===== src/rtl/layer4_argmax.sv =====
// Layer-4 output classifier: snapshots all node activations, scans one per cycle, reports argmax.
// Optional ARGMAX_MARGIN_EN adds runner-up tracking and the margin output.
module layer4_argmax #(
    parameter int NUM_NODES = 15,
    parameter int DW        = 16,
    parameter int IW        = 4
) (
    input  logic                    clk,
    input  logic                    reset,
    input  logic [DW*NUM_NODES-1:0] nodes_in,
    input  logic                    in_valid,
    output logic                    in_ready,
    output logic [IW-1:0]           class_idx,
    output logic [DW-1:0]           class_val,
    output logic                    out_valid,
`ifdef ARGMAX_MARGIN_EN
    output logic [DW-1:0]           margin,
`endif
    input  logic                    out_ready
);

    typedef enum logic [1:0] {
        S_IDLE,
        S_SCAN,
        S_DONE
    } state_t;

    state_t        r_state;
    logic [DW-1:0] r_snap [NUM_NODES];
    logic [IW-1:0] r_idx;
    logic [IW-1:0] r_best_idx;
    logic [DW-1:0] r_best_val;
    logic          r_last;
`ifdef ARGMAX_MARGIN_EN
    logic [DW-1:0] r_runner;
`endif

    logic [DW-1:0] w_cand;
    logic          w_gt;
    logic          w_eq;
    logic          w_at_end;

    assign w_cand   = r_snap[r_idx];
    assign w_gt     = w_cand > r_best_val;
    assign w_eq     = w_cand == r_best_val;
    assign w_at_end = r_idx == IW'(NUM_NODES - 1);
    assign in_ready = r_state == S_IDLE;

    always_ff @(posedge clk or negedge reset) begin
        if (!reset) begin
            r_state    <= S_IDLE;
            for (int unsigned k = 0; k < NUM_NODES; k++) r_snap[k] <= '0;
            r_idx      <= '0;
            r_best_idx <= '0;
            r_best_val <= '0;
            r_last     <= 1'b0;
            class_idx  <= '0;
            class_val  <= '0;
            out_valid  <= 1'b0;
`ifdef ARGMAX_MARGIN_EN
            r_runner   <= '0;
            margin     <= '0;
`endif
        end else begin
            case (r_state)
                S_IDLE: begin
                    if (in_valid) begin
                        for (int unsigned k = 0; k < NUM_NODES; k++)
                            r_snap[k] <= nodes_in[DW*k +: DW];
                        r_idx      <= '0;
                        r_best_idx <= '0;
                        r_best_val <= '0;
                        r_last     <= 1'b0;
`ifdef ARGMAX_MARGIN_EN
                        r_runner   <= '0;
`endif
                        r_state    <= S_SCAN;
                    end
                end
                S_SCAN: begin
                    // r_last adds the publish cycle after the final compare so outputs stay registered
                    if (!r_last) begin
                        if (w_gt) begin
                            r_best_val <= w_cand;
                            r_best_idx <= r_idx;
                        end
`ifdef ARGMAX_MARGIN_EN
                        if (w_gt || w_eq)
                            r_runner <= r_best_val;
                        else if (w_cand > r_runner)
                            r_runner <= w_cand;
`endif
                        if (w_at_end)
                            r_last <= 1'b1;
                        else
                            r_idx <= r_idx + 1'b1;
                    end else begin
                        class_idx <= r_best_idx;
                        class_val <= r_best_val;
`ifdef ARGMAX_MARGIN_EN
                        margin    <= r_best_val - r_runner;
`endif
                        out_valid <= 1'b1;
                        r_last    <= 1'b0;
                        r_state   <= S_DONE;
                    end
                end
                S_DONE: begin
                    if (out_ready) begin
                        out_valid <= 1'b0;
                        r_state   <= S_IDLE;
                    end
                end
                default: r_state <= S_IDLE;
            endcase
        end
    end

endmodule

===== config.mk =====
export PLATFORM = asap7
export DESIGN_NAME = layer4_argmax
export DESIGN_NICKNAME = d
export VERILOG_FILES = /design/src/rtl/layer4_argmax.sv
export SDC_FILE = /design/constraint.sdc
export NUM_CORES = 1
export LEC_CHECK = 0
export BUFFER_PORTS_ARGS = -buffer_cell BUFx3_ASAP7_75t_R
export CORE_AREA = 1 1 19 28.1
export CORNER = TC
export CTS_BUF_LIST = BUFx8_ASAP7_75t_R
export CTS_CLUSTER_SIZE = 40
export DETAILED_ROUTE_END_ITERATION = 6
export DIE_AREA = 0 0 20 29.1
export MAX_ROUTING_LAYER = M5
export PLACE_DENSITY = 0.7
export SYNTH_ARGS = -nofsm -noshare
export SYNTH_HDL_FRONTEND = slang
export SYNTH_SLANG_ARGS = --single-unit

===== constraint.sdc =====
# times in ps, capacitances in fF
create_clock -name clk -period 690 [get_ports clk]
set_clock_uncertainty 10 [all_clocks]
set_input_delay 103.5 -clock clk [delete_from_list [all_inputs] [get_ports clk]]
set_output_delay 103.5 -clock clk [all_outputs]
set_load 1 [all_outputs]

# Word level (Yosys, flattened, before mapping)
# Index checks and enable logic that the tools add are counted.
[op_classes]
n_reduce_logical = 10
magnitude_cmp = 2
add_sub_neg = 1
bitwise = 1
eq_ne = 9
mux = 25
[ops]
columns = ["op", "n"]
rows = [
  ["$mux 16", 5],
  ["$bmux 16 s4", 1],
  ["$pmux 16 s2", 1],
  ["$mux 4", 5],
  ["$gt 16x16->1", 1],
  ["$pmux 4 s2", 2],
  ["$ne 2x2->1 const B", 6],
  ["$reduce_and 4->1", 2],
  ["$mux 2", 3],
  ["$pmux 2 s3", 1],
  ["$reduce_and 2->1", 3],
  ["$reduce_and 3->1", 2],
  ["$ge 5x5->1 const B", 1],
  ["$mux 1", 5],
  ["$not 4->5", 1],
  ["$add 4x1->4 const B", 1],
  ["$eq 4x4->1 const B", 1],
  ["$pmux 1 s2", 2],
  ["$reduce_bool 2->1", 2],
  ["$eq 2x1->1 const B", 1],
  ["$eq 2x2->1 const B", 1],
  ["$logic_not 2->1", 1],
]
[word_totals]
out_inout_bits = 22
reg_bits = 288
wordCells = 71
input_bits = 244

# Longest topological paths before layout
# Gate-level depths: netlist of run 1.
[depth]
ltp_word = 8
mapped_depth = 14

# Worst setup path after synthesis of run 1
# OpenSTA, ideal clock, no wires.
[synth_path]
path_type = "register to register"
from = "register r_idx[2]"
to = "register r_best_val[6]"
path_slack_ps = 244.8
t_required_ps = 661.3
stages_incl_launch_ff = 13
arrival_time_ps = 416.4
n_path_buf = 2
cell_sequence = "DFFASRHQNx1 > INVx2 > AND2x2 > BUFx2 > AO222x2 > OA21x2 > XNOR2x2 > AND5x2 > AND3x4 > BUFx3 > AO32x1 > AO31x2 > AO21x2"
[synth_via]
elab_chain_len = 7
elab_cells_between_ends = 10
cone_classes = "1 x order compare; 1 x eq/ne; 6 x mux; 1 x bitwise; 1 x reduce/logical"
[synth_lines]
columns = ["item", "line", "text"]
rows = [
  ["from (decl)", "30", "logic [IW-1:0] r_idx;"],
  ["from (signal assigned)", "96", "r_idx <= r_idx + 1'b1;"],
  ["$not 4->5 (not written as such) *", "43", "assign w_cand = r_snap[r_idx];"],
  ["$bmux 16 s4 *", "43", ""],
  ["$mux 16 (not written as such) * (2 in a row)", "43", ""],
  ["$gt 16x16->1 or $mux 16 (tied branches)", "44, 83", ""],
  ["$ne 2x2->1 (no source line) or $mux 16 (tied branches)", "n/a", ""],
  ["$reduce_and 4->1 (no source line) or $pmux 16 s2 (tied branches)", "n/a", ""],
  ["to (signal assigned)", "84", "r_best_val <= w_cand;"],
  ["to (decl)", "32", "logic [DW-1:0] r_best_val;"],
]
# Mark *: on every way between the ends. The rest lies on a longest branch, timed or not. The select of a mux whose other input is x is not followed.
# A chain may end at the register's enable or synchronous reset.

# Final worst setup path of run 1
[layout_path]
from = "register r_idx[0]"
to = "register r_best_idx[1]"
[layout_via]
elab_chain_len = 7
[layout_lines]
columns = ["item", "line", "text"]
rows = [
  ["$not 4->5 (not written as such)", "43", ""],
  ["$bmux 16 s4", "43", ""],
  ["$mux 16 (not written as such) (2 in a row)", "43", ""],
  ["$gt 16x16->1", "44", "assign w_gt = w_cand > r_best_val;"],
  ["$ne 2x2->1 (no source line)", "n/a", ""],
  ["$reduce_and 4->1 (no source line)", "n/a", ""],
  ["to (signal assigned)", "85", "r_best_idx <= r_idx;"],
  ["to (decl)", "31", "logic [IW-1:0] r_best_idx;"],
]
# No other way between the ends. The select of a mux whose other input is x is not followed.

==> out/metrics.sh, run 1 <==
OUTCOME='complete, no violations'
YS_DOMINANT_REG_CELL='DFFASRHQNx1_ASAP7_75t_R'
DRT_DRC_VIOLATIONS_LEFT=0
DESIGN_AREA_SQ_UM=269.8
SW_FRAC_OF_TOTAL_PCT=38.66
WL_PER_CELL_UM=2.594
GRT_FIRST_PASS_WIRELENGTH_MM=8.742
CRIT_REQUIRED_PS=741
PLACEMENT.CELL_AREA_SQ_UM=262.3
CLK_PATH_BUF_DEPTH=3
WORST_REG2REG_PATH_STARTPOINT='r_idx[0]'
RESIDUAL_OVERFLOW_FROM_GLOBAL_ROUTING=0
CRITICAL_PATH.CELL_CHAIN='BUFx6f > OA211x2 > OR3x1 > AND4x1 > OR4x1 > AND5x1 > AND3x4 > NAND2x1 > AND4x1 > AO21x2'
INSERTEDDIODECOUNT=0
FINALHOLDVIOLATIONS=0
M4_WIRELENGTH_UM=652
HOLD_CLASS='input pin to async pin'
WIRELENGTH_M2_MM=1.949
YOSYS.AREA.TOP_TYPE_SHARE_PCT=47.84
FLOORPLAN.IO_PINS=266
WORST_SKEW_PAIR.LATE_LATENCY_PS=81
TIMING.REG2REG.WORST_PATH_DEPTH=10
DETAIL_ROUTE.VIAS_PER_CELL=7.306
DIE_Y_UM=29.10
POWERDENSITY_nW_PER_UM2=12270
M3_WIRELENGTH_MM=3.022
YOSYS_WARNINGS=1
FIRSTDRTPASSITERS=4
WORST_SETUP_HOLD_PATH_CLK_SLEW_PS=16
CRIT-REG2REG-CAPTURE='r_best_idx[1]'
PLACE.PORT_BUFFERS=265
WORSTSETUPENDPOINT='r_best_idx[1]'
DP_HPWL_MM=4.356
FP.COREAREA_SQ_UM=484.1
POST-CTS-SETUP-BUFFERS=0
BEGINNING_OF_THE_CRITICAL_PATH='r_idx[0]'
FIN_CRIT_PS=659.4
TIMING.REG2REG.SETUP_SLACK_PS=31
POWER.STATIC_LEAKAGE_nW=171.5
PLACEMENT_ROWS=100
CTS_TREE='done'
CTS_ROOT_BUFFER='BUFx8_ASAP7_75t_R'
TIMING.MAX_SLEW.REL_SLACK_PCT=7.317
CRITICAL_PATH_CLASS='flop to flop'
GRT_MAX_DEGREE=127
VDD.IR_DROP.WORST_mV=4.212
ROUTABILITYCONGESTION=0.6606
FLOW.AREA_GROWTH_FROM_SYNTHESIS_PCT=18.22
CRIT_ARRIVAL_PS=711
GRT_USAGE_PCT=15.54
CP-START-KIND='flop'
SYN-CELL-AREA_SQ_UM=228.2
DRIVE_ABOVE_1_SHARE_PCT=28.40
DESIGN.FINAL.NETS=2286
INITIAL_CORE_UTILIZATION_PCT=47.14
FINAL_SETUP_VIO_COUNT=0
DRT.ANTENNA.VIOLATING_NETS=0
PATH_COMMON_CELL='AND4x1_ASAP7_75t_R'
CPLARGESTDELAYFAMILY='simple AND/OR/NAND/NOR gates'
NETSWITCHINGPOWER_mW=1.280
WORST_PATH_LARGEST_CELL_DELAY_PS=107
CLOCKPOWERSHARE_PCT=11.1
SHARE_SEQ_OF_TOTAL_POWER_PCT=32.9
SYNTHESIZED_FLOP_AND_LATCH_TOTAL=288
CTS_BUFFERS=34
POWER_REPORT.INTERNAL_TOTAL_mW=2.030
RSZ0062_AT_GRT='no'
CRIT_BUF_INV=1
WORST-PATH-MAX-FANOUT=126
TIMING.CRITICAL_PATH.TO_TYPE='flop'
DIE_AREA_SQ_UM=582.0
POST_CTS_RESIZED=0
YS_ASYNC_SR_FRACTION_PCT=100.0
SETUP_TNS_PS=0
SYNTH.DISTINCT_CELLS=44
TIMING.MAX_CAP.VIOLATIONS=0
TIMING_MAX_TRANSITION_VIOLATIONS_FINAL=0
DRT_FIRST_ITER_VIOLATIONS=500
DETAIL_ROUTE.WIRELENGTH_MM=5.863
TIMING.CRITICAL_PATH.SLOWEST_STAGE_CELL='OA211x2_ASAP7_75t_R'
GRT_PASS1_VIAS=15200
SYNTHESIS.INSTANCES=1555
CTS-HTREE-LEVELS=2
LAYOUT_WORST_PATH_CYCLE_SHARE_PCT=95.56
MAX_CLOCK_FREQ_GHz=1.517
NETLIST.TOP_CELL.BY_AREA='DFFASRHQNx1_ASAP7_75t_R'
SYN-MEAN-INSTANCE-AREA_SQ_UM=0.1468
NUMBER_OF_HOLD_BUFFERS_ADDED_AFTER_CTS=0
ROUTE.VIAS.TOTAL=16510
CP_NUM_CELLS=10
POST_SYNTH_MAIN_AREA_CONTRIBUTORS='DFFASRHQNx1_ASAP7_75t_R 48%, AO21x1_ASAP7_75t_R 12%, NOR2x1_ASAP7_75t_R 9.4%, BUFx2_ASAP7_75t_R 3.1%, AO31x2_ASAP7_75t_R 2.7%'
WORST_SLEW_PIN_SLEW_PS=296.6
POWER_FRAC_COMB_PCT=56.1
YS_SEQ_AREA_SHARE_PCT=47.84
DIE_W_UM=20
CLKSINKCOUNT=288
==> worst min path at each step <==
stage                       start            to  cells past startpoint
finish                      reset     r_snap[5]                      1
global route         nodes_in[65]   r_snap[161]                      2
CTS                  nodes_in[72]   r_snap[168]                      2
detailed placement    r_snap[156]   r_snap[156]                      2
global placement    r_best_idx[3]  class_idx[3]                      2
floorplan                  r_last      r_idx[1]                      1
==> cell usage in the layout (no fill, tap or decap), drive strengths merged <==
cell / count
AO32: 26
AO21: 331
OA22: 1
AO211: 4
AOI221: 3
AO222: 5
BUF: 329
OA33: 2
OR4: 2
DFFASRHQN: 288
INV: 113
OA21: 27
NOR2: 245
OA222: 5
AND2: 68
AOI22: 5
AND5: 3
AO31: 26
AO22: 9
OAI21: 24
OR2: 28
OR3: 22
AND4: 8
AOI211: 3
NOR3: 2
NAND3: 2
NAND2: 52
AO221: 8
AND3: 46
TIEHI: 288
OR5: 1
AOI21: 22
OA211: 48
MAJ: 3
XNOR2: 11
==> synthesized netlist by cell type, types with 11 or more instances <==
cell type	instances
XNOR2x2_ASAP7_75t_R	11
AND2x2_ASAP7_75t_R	68
BUFx6f_ASAP7_75t_R	12
DFFASRHQNx1_ASAP7_75t_R	288
AO32x1_ASAP7_75t_R	26
NAND2x1_ASAP7_75t_R	52
NOR2x1_ASAP7_75t_R	245
BUFx2_ASAP7_75t_R	98
OA21x2_ASAP7_75t_R	27
OR2x2_ASAP7_75t_R	28
AO21x1_ASAP7_75t_R	311
OR3x1_ASAP7_75t_R	22
OA211x2_ASAP7_75t_R	48
INVx1_ASAP7_75t_R	95
AO21x2_ASAP7_75t_R	20
BUFx3_ASAP7_75t_R	15
OAI21x1_ASAP7_75t_R	24
AND3x1_ASAP7_75t_R	45
AO31x2_ASAP7_75t_R	26
AOI21x1_ASAP7_75t_R	22
==> per-layer routing <==
| metal | global-route usage (%) | part of all wire (%) | up-vias |
|---|---|---|---|
| M4 | 2.818 | 11 | 187 |
| M2 | 26.68 | 33 | 9117 |
| M1 | - | - | 6004 |
| M7 | - | 0 | - |
| M5 | 3.379 | 4.1 | 0 |
| M6 | - | 0 | 0 |
| M3 | 25.30 | 52 | 1204 |
==> final cells by class <==
| type | instances | area [sq um] |
|---|---|---|
| clock buffers | 39 | 6.823 |
| fillers | 2545 | 214.3 |
| tie cells | 288 | 12.60 |
| multi-input cells | 1042 | 104.3 |
| clock inverters | 15 | 0.6998 |
| repair buffers | 290 | 25.98 |
| well taps | 200 | 5.832 |
| inverters | 98 | 4.345 |
| flip-flops and latches | 288 | 109.2 |
==> through the flow <==
step	worst slack [ps]	instances	utilization, %	hold WS [ps]	total power, mW
floorplan	244.8	1842	-	62.24	2.686
global placement	104.3	2206	54.18	65.09	2.911
detailed placement	97.73	2206	54.18	65.27	2.934
CTS	94.14	2260	55.73	25.89	3.298
global route	38.16	2260	55.73	26.03	3.413
finish	30.63	2260	55.73	25.43	3.310
==> power by group through the flow <==
stage / registers, mW / logic, mW / clock network [mW]
floorplan: 1.05 / 1.63 / 0
global placement: 1.10 / 1.81 / 0
detailed placement: 1.10 / 1.84 / 0
CTS: 1.09 / 1.84 / 0.369
global route: 1.10 / 1.93 / 0.385
finish: 1.09 / 1.86 / 0.366
==> state kept, by name (all words and copies together), names as in the netlist <==
signal,cells
r_state,2
r_snap,240
r_best_idx,4
class_idx,4
class_val,16
r_idx,4
out_valid,1
r_last,1
r_best_val,16
==> logic make-up after synthesis <==
kind of cell	share of synthesized area, %
AOI/OAI and AO/OA	26.04
buffers and inverters	6.427
other	0.01917
adders and majority gates	0.1725
xor gates and xnor gates	0.7731
DFF	47.84
and+or+nand+nor	18.73
Power figures use the tool's default switching activity.
==> run 2, diff against run 1 <==
--- a/config.mk
+++ b/config.mk
@@ -6,14 +6,14 @@
 export NUM_CORES = 1
 export LEC_CHECK = 0
 export BUFFER_PORTS_ARGS = -buffer_cell BUFx3_ASAP7_75t_R
-export CORE_AREA = 1 1 19 28.1
+export CORE_AREA = 1 1 20.7 30.6
 export CORNER = TC
 export CTS_BUF_LIST = BUFx8_ASAP7_75t_R
 export CTS_CLUSTER_SIZE = 40
 export DETAILED_ROUTE_END_ITERATION = 6
-export DIE_AREA = 0 0 20 29.1
+export DIE_AREA = 0 0 21.7 31.6
 export MAX_ROUTING_LAYER = M5
-export PLACE_DENSITY = 0.7
+export REMOVE_ABC_BUFFERS = 1
 export SYNTH_ARGS = -nofsm -noshare
 export SYNTH_HDL_FRONTEND = slang
 export SYNTH_SLANG_ARGS = --single-unit
==> constraint.sdc (replaced) <==
# times in ps, capacitances in fF
create_clock -name clk -period 835 [get_ports clk]
set_clock_uncertainty 10 [all_clocks]
set_input_delay 125.25 -clock clk [delete_from_list [all_inputs] [get_ports clk]]
set_output_delay 125.25 -clock clk [all_outputs]
set_load 1 [all_outputs]
==> out/metrics.sh, run 2 (synthesized netlist as in run 1, its figures left out) <==
GRT_FIRST_PASS_WIRELENGTH_MM=8.576
SETUP_TNS_PS=0
WORST_PATH_LARGEST_CELL_DELAY_PS=91
WORST-PATH-MAX-FANOUT=67
NUMBER_OF_HOLD_BUFFERS_ADDED_AFTER_CTS=0
NETSWITCHINGPOWER_mW=1.038
ROUTE.VIAS.TOTAL=16160
CRIT_ARRIVAL_PS=786
CTS_BUFFERS=35
CP-START-KIND='flop'
POST_CTS_RESIZED=0
CTS-HTREE-LEVELS=2
SW_FRAC_OF_TOTAL_PCT=37.95
WORST_SETUP_HOLD_PATH_CLK_SLEW_PS=15
GRT_MAX_DEGREE=175
CRIT_BUF_INV=2
DESIGN.FINAL.NETS=2283
WL_PER_CELL_UM=2.490
CPLARGESTDELAYFAMILY='simple AND/OR/NAND/NOR gates'
FLOORPLAN.IO_PINS=266
FP.COREAREA_SQ_UM=578.5
TIMING.HOLD.WS_PS=49.08
PLACEDCELLCOUNT=2217
DETAIL_ROUTE.VIAS_PER_CELL=7.093
PLACE.PORT_BUFFERS=265
FIRSTDRTPASSITERS=4
GRT_USAGE_PCT=12.78
REG.LARGEST.LIST='r_snap (240), class_val (16), r_best_val (16)'
TIMING.CRITICAL_PATH.TO_TYPE='flop'
DRIVE_ABOVE_1_SHARE_PCT=28.50
POWER_REPORT.INTERNAL_TOTAL_mW=1.697
LAYOUT_COMMONEST_CELL='AO21x1_ASAP7_75t_R'
DIE_Y_UM=31.60
TIMING_MAX_TRANSITION_VIOLATIONS_FINAL=0
INSERTEDDIODECOUNT=0
CTS_ROOT_BUFFER='BUFx8_ASAP7_75t_R'
FINAL_SETUP_VIO_COUNT=0
CLKSINKCOUNT=288
REGMOSTFLOPS='r_snap'
FIN_CRIT_PS=721.8
DP_HPWL_MM=3.868
DETAIL_ROUTE.WIRELENGTH_MM=5.672
PATH_COMMON_CELL='OA211x2_ASAP7_75t_R'
FINALCOREUTILIZATION_PCT=46.97
TIMING.MAX_CAP.VIOLATIONS=0
DIE_AREA_SQ_UM=685.7
GRT_PASS1_VIAS=15030
DIE_W_UM=21.70
MAX_CLOCK_FREQ_GHz=1.385
LAYOUT.CELLS.MOST_COMMON_LIST='311 x AO21x1_ASAP7_75t_R, 288 x DFFASRHQNx1_ASAP7_75t_R, 288 x TIEHIx1_ASAP7_75t_R'
TIMING.CRITICAL_PATH.SLOWEST_STAGE_CELL='NAND2x1_ASAP7_75t_R'
DRT_FIRST_ITER_VIOLATIONS=534
INITIAL_CORE_UTILIZATION_PCT=39.45
CTS_TREE='done'
SHARE_SEQ_OF_TOTAL_POWER_PCT=32.5
DRT.ANTENNA.VIOLATING_NETS=0
ROUTABILITYCONGESTION=0.6258
RESIDUAL_OVERFLOW_FROM_GLOBAL_ROUTING=0
HOLD_CLASS='input pin to async pin'
OUTCOME='complete, no violations'
PLACEMENT_ROWS=109
CLK_PATH_BUF_DEPTH=3
TIMING.MAX_SLEW.REL_SLACK_PCT=13.95
LAYOUT_WORST_PATH_CYCLE_SHARE_PCT=86.44
FINALHOLDVIOLATIONS=0
WORST_SLEW_PIN_SLEW_PS=275.3
POST-CTS-SETUP-BUFFERS=0
CRITICAL_PATH.CELL_CHAIN='BUFx6f > BUFx24 > OA211x2 > OR3x1 > OA211x2 > AO21x1 > XNOR2x2 > AND4x1 > NAND2x1 > AND3x1 > AO21x2'
FINALPOWER_mW=2.735
CRIT_REQUIRED_PS=899
POWER.STATIC_LEAKAGE_nW=174.7
CRITICAL_PATH_CLASS='flop to flop'
POWER_FRAC_COMB_PCT=55.7
RSZ0062_AT_GRT='no'
CLOCKPOWERSHARE_PCT=11.8
VDD.IR_DROP.WORST_mV=2.659
FLOW.AREA_GROWTH_FROM_SYNTHESIS_PCT=19.06
POWERDENSITY_nW_PER_UM2=10060
FLIP_FLOP_COUNT_OF_THE_LARGEST_REGISTER_ALL_COPIES_AND_WORDS_ADDED=240
FINALNONFILLERCELLS=2278
DRT_DRC_VIOLATIONS_LEFT=0
WORST_SKEW_PAIR.LATE_LATENCY_PS=84
[run 2: worst register-to-register path, stage by stage, from the launching register on]
cell                     delay, ps
DFFASRHQNx1_ASAP7_75t_R         72
BUFx6f_ASAP7_75t_R              47
BUFx24_ASAP7_75t_R              75
OA211x2_ASAP7_75t_R            127
OR3x1_ASAP7_75t_R               29
OA211x2_ASAP7_75t_R             36
AO21x1_ASAP7_75t_R              32
XNOR2x2_ASAP7_75t_R             33
AND4x1_ASAP7_75t_R              88
NAND2x1_ASAP7_75t_R             94
AND3x1_ASAP7_75t_R              46
AO21x2_ASAP7_75t_R              24
[run 2: worst paths after layout]
check / startpoint / to / slack, ps / depth (start not counted)
worst max-delay path: r_idx[0] / r_best_val[4] / 113 / 11
worst min-delay path: reset / r_snap[200] / 49 / 1
worst max register to register: r_idx[0] / r_best_val[4] / 113 / 11
worst min register to register: r_best_idx[1] / class_idx[1] / 65 / 2
max in group asynchronous: reset / r_snap[23] / 565 / 2
min in group clk: nodes_in[172] / r_snap[76] / 51 / 2
[run 2: power by group through the flow]
stage	logic, mW	registers [mW]	clock network [mW]
after floorplan	1.45	0.911	0
after global placement	1.50	0.897	0
after detailed placement	1.51	0.897	0
after CTS	1.52	0.889	0.329
after global routing	1.59	0.902	0.343
final	1.52	0.888	0.322
[run 2: layer usage]
layer / vias to the layer above / GRT usage (%) / wire (um) / share of wire [%]
M3: 891 / 19.80 / 2768 / 49
M6: 0 / - / 0 / 0
M1: 6002 / - / - / -
M4: 199 / 2.357 / 439 / 7.7
M7: - / - / 0 / 0
M2: 9065 / 23.36 / 2255 / 40
M5: 0 / 2.482 / 208 / 3.7
[run 2: layout make-up]
cell class	count	area, sq um
repair buffers	286	26.68
well taps	218	6.357
fillers	3015	306.8
tie cells	288	12.60
clock buffers	43	7.523
flip-flops and latches	288	109.2
multi-input cells	1042	104.3
inverters	98	4.345
clock inverters	15	0.7144
[run 2: metrics by stage]
| step | worst slack [ps] | instance area, sq um |
|---|---|---|
| 2_1_floorplan | -1119 | 230.4 |
| 5_1_grt | 126.7 | 271.7 |
| 3_5_place_dp | 176.1 | 262.2 |
| 3_3_place_gp | 184.7 | 262.2 |
| 4_1_cts | 173.6 | 270.4 |
| 6_report | 113.2 | 271.7 |
==> run 3, diff against run 2 <==
--- a/config.mk
+++ b/config.mk
@@ -8,7 +8,6 @@
 export BUFFER_PORTS_ARGS = -buffer_cell BUFx3_ASAP7_75t_R
 export CORE_AREA = 1 1 20.7 30.6
 export CORNER = TC
-export CTS_BUF_LIST = BUFx8_ASAP7_75t_R
 export CTS_CLUSTER_SIZE = 40
 export DETAILED_ROUTE_END_ITERATION = 6
 export DIE_AREA = 0 0 21.7 31.6
==> out/metrics.sh, run 3 (synthesized netlist as in run 1, its figures left out) <==
GRT_FIRST_PASS_WIRELENGTH_MM=8.502
MAX_CLOCK_FREQ_GHz=1.418
WORST_SLEW_PIN_SLEW_PS=320.2
DRT.ANTENNA.VIOLATING_NETS=0
WORST_REG2REG_PATH_STARTPOINT='r_idx[0]'
DP_HPWL_MM=3.868
WL_PER_CELL_UM=2.504
REGMOSTFLOPS='r_snap'
DESIGN.FINAL.NETS=2264
CLK_PATH_BUF_DEPTH=3
TIMING.REG2REG.WORST_PATH_DEPTH=11
FP.COREAREA_SQ_UM=578.5
WORST_SETUP_HOLD_PATH_CLK_SLEW_PS=17
FLOW.AREA_GROWTH_FROM_SYNTHESIS_PCT=18.18
FLIP_FLOP_COUNT_OF_THE_LARGEST_REGISTER_ALL_COPIES_AND_WORDS_ADDED=240
CTS_TREE='done'
RSZ0062_AT_GRT='no'
TIMING_MAX_TRANSITION_VIOLATIONS_FINAL=3
DESIGN_AREA_SQ_UM=269.7
FINALPOWER_mW=2.713
INSERTEDDIODECOUNT=0
FINALHOLDVIOLATIONS=0
BEGINNING_OF_THE_CRITICAL_PATH='r_idx[0]'
ROUTE.VIAS.TOTAL=16030
PLACE.PORT_BUFFERS=265
OUTCOME='finished, violations left'
DRT_FIRST_ITER_VIOLATIONS=536
INITIAL_CORE_UTILIZATION_PCT=39.45
RESIDUAL_OVERFLOW_FROM_GLOBAL_ROUTING=0
CTS_ROOT_BUFFER='BUFx8_ASAP7_75t_R'
FLOORPLAN.IO_PINS=266
PLACE_WORST_SETUP_SLACK_PS=176.1
TIMING.CRITICAL_PATH.TO_TYPE='flop'
POST-CTS-SETUP-BUFFERS=0
VIOLATIONS='slew limit'
DIE_AREA_SQ_UM=685.7
CRITICAL_PATH_CLASS='flop to flop'
FIRSTDRTPASSITERS=4
GRT_MAX_DEGREE=175
WORST-PATH-MAX-FANOUT=64
HOLD_CLASS='input pin to async pin'
POWER.STATIC_LEAKAGE_nW=172.8
GRT_USAGE_PCT=12.61
FINALWORSTSETUPSLACK_PS=129.8
FIN_CRIT_PS=705.2
TIMING.REG2REG.SETUP_SLACK_PS=130
CTS-HTREE-LEVELS=1
LAYOUT_WORST_PATH_CYCLE_SHARE_PCT=84.46
LAYOUT_COMMONEST_CELL='AO21x1_ASAP7_75t_R'
FILL_COUNT=2992
CP-START-KIND='flop'
SETUP_TNS_PS=0
NUMBER_OF_HOLD_BUFFERS_ADDED_AFTER_CTS=0
GRT_PASS1_VIAS=14810
CRIT-REG2REG-CAPTURE='r_best_val[0]'
WORST_SKEW_PAIR.LATE_LATENCY_PS=88
TIMING.HOLD.WS_PS=35.88
ROUTABILITYCONGESTION=0.6258
TIMING.MAX_SLEW.REL_SLACK_PCT=-0.05729
CLKSINKCOUNT=288
REG.LARGEST.LIST='r_snap (240), class_val (16), r_best_val (16)'
DETAIL_ROUTE.WIRELENGTH_MM=5.630
DIE_Y_UM=31.60
POWERDENSITY_nW_PER_UM2=10060
PLACEMENT.CELL_AREA_SQ_UM=262.2
WORSTSETUPENDPOINT='r_best_val[0]'
DRIVE_ABOVE_1_SHARE_PCT=27.98
LAYOUT.CELLS.MOST_COMMON_LIST='311 x AO21x1_ASAP7_75t_R, 288 x DFFASRHQNx1_ASAP7_75t_R, 288 x TIEHIx1_ASAP7_75t_R'
CTS_BUFFERS=17
CRIT_ARRIVAL_PS=772
DIE_W_UM=21.70
DETAIL_ROUTE.VIAS_PER_CELL=7.130
POST_CTS_RESIZED=0
CRIT_REQUIRED_PS=902
TIMING.MAX_CAP.VIOLATIONS=0
PLACEMENT_ROWS=109
DRT_DRC_VIOLATIONS_LEFT=0
FINAL_SETUP_VIO_COUNT=0
VDD.IR_DROP.WORST_mV=2.996
==> run 3: cell types whose count changed in the layout (fill, tap and decap cells not counted), sizes merged <==
cell | previous run | this run
INV | 113 | 103
BUF | 329 | 309
==> run 3: critical path: stages (launching register included) <==
cell and delay, ps:
DFFASRHQNx1_ASAP7_75t_R 72, BUFx6f_ASAP7_75t_R 48, BUFx24_ASAP7_75t_R 53, OA211x2_ASAP7_75t_R 76, OR3x1_ASAP7_75t_R 29, OA211x2_ASAP7_75t_R 36, AO21x1_ASAP7_75t_R 32, XNOR2x2_ASAP7_75t_R 33
AND4x1_ASAP7_75t_R 88, NAND2x1_ASAP7_75t_R 91, AND3x1_ASAP7_75t_R 39, AO21x2_ASAP7_75t_R 23
==> run 3: power breakdown <==
part	internal [mW]	switching (mW)
clock network	0.158	0.146
registers	0.726	0.161
logic	0.792	0.730
==> run 3: through the flow <==
step	instances	util [%]
final	2248	46.62
after CTS	2246	46.47
after floorplan	1716	-
after detailed placement	2217	45.32
after global placement	2217	45.32
after global routing	2248	46.62
==> run 3: final cells by class <==
cell class	instances	area [sq um]	share of cell area [%]
multi-input combinational	1042	104.3	38.68
tap	218	6.357	2.357
inverter	98	4.345	1.611
clock buffer	24	6.197	2.298
sequential	288	109.2	40.48
clock inverter	5	0.4520	0.1676
timing repair buffer	285	26.24	9.731
tie	288	12.60	4.671
==> run 3: how the worst min path moves through the flow <==
stage          slack, ps      endpoint           from
6_report              36   r_snap[200]          reset
5_1_grt               37   r_snap[135]  nodes_in[103]
4_1_cts               39   r_snap[188]   nodes_in[60]
3_5_place_dp          65    r_snap[85]     r_snap[85]
3_3_place_gp          65  class_idx[2]  r_best_idx[2]
2_1_floorplan         62      r_idx[1]         r_last
==> run 3: routing by layer <==
layer,share of wire (%),global-route usage (%),wire (um)
M7,0,-,0
M6,0,-,0
M5,3.1,2.064,175
M4,7.7,1.975,432
M3,49,19.72,2755
M2,40,23.51,2265
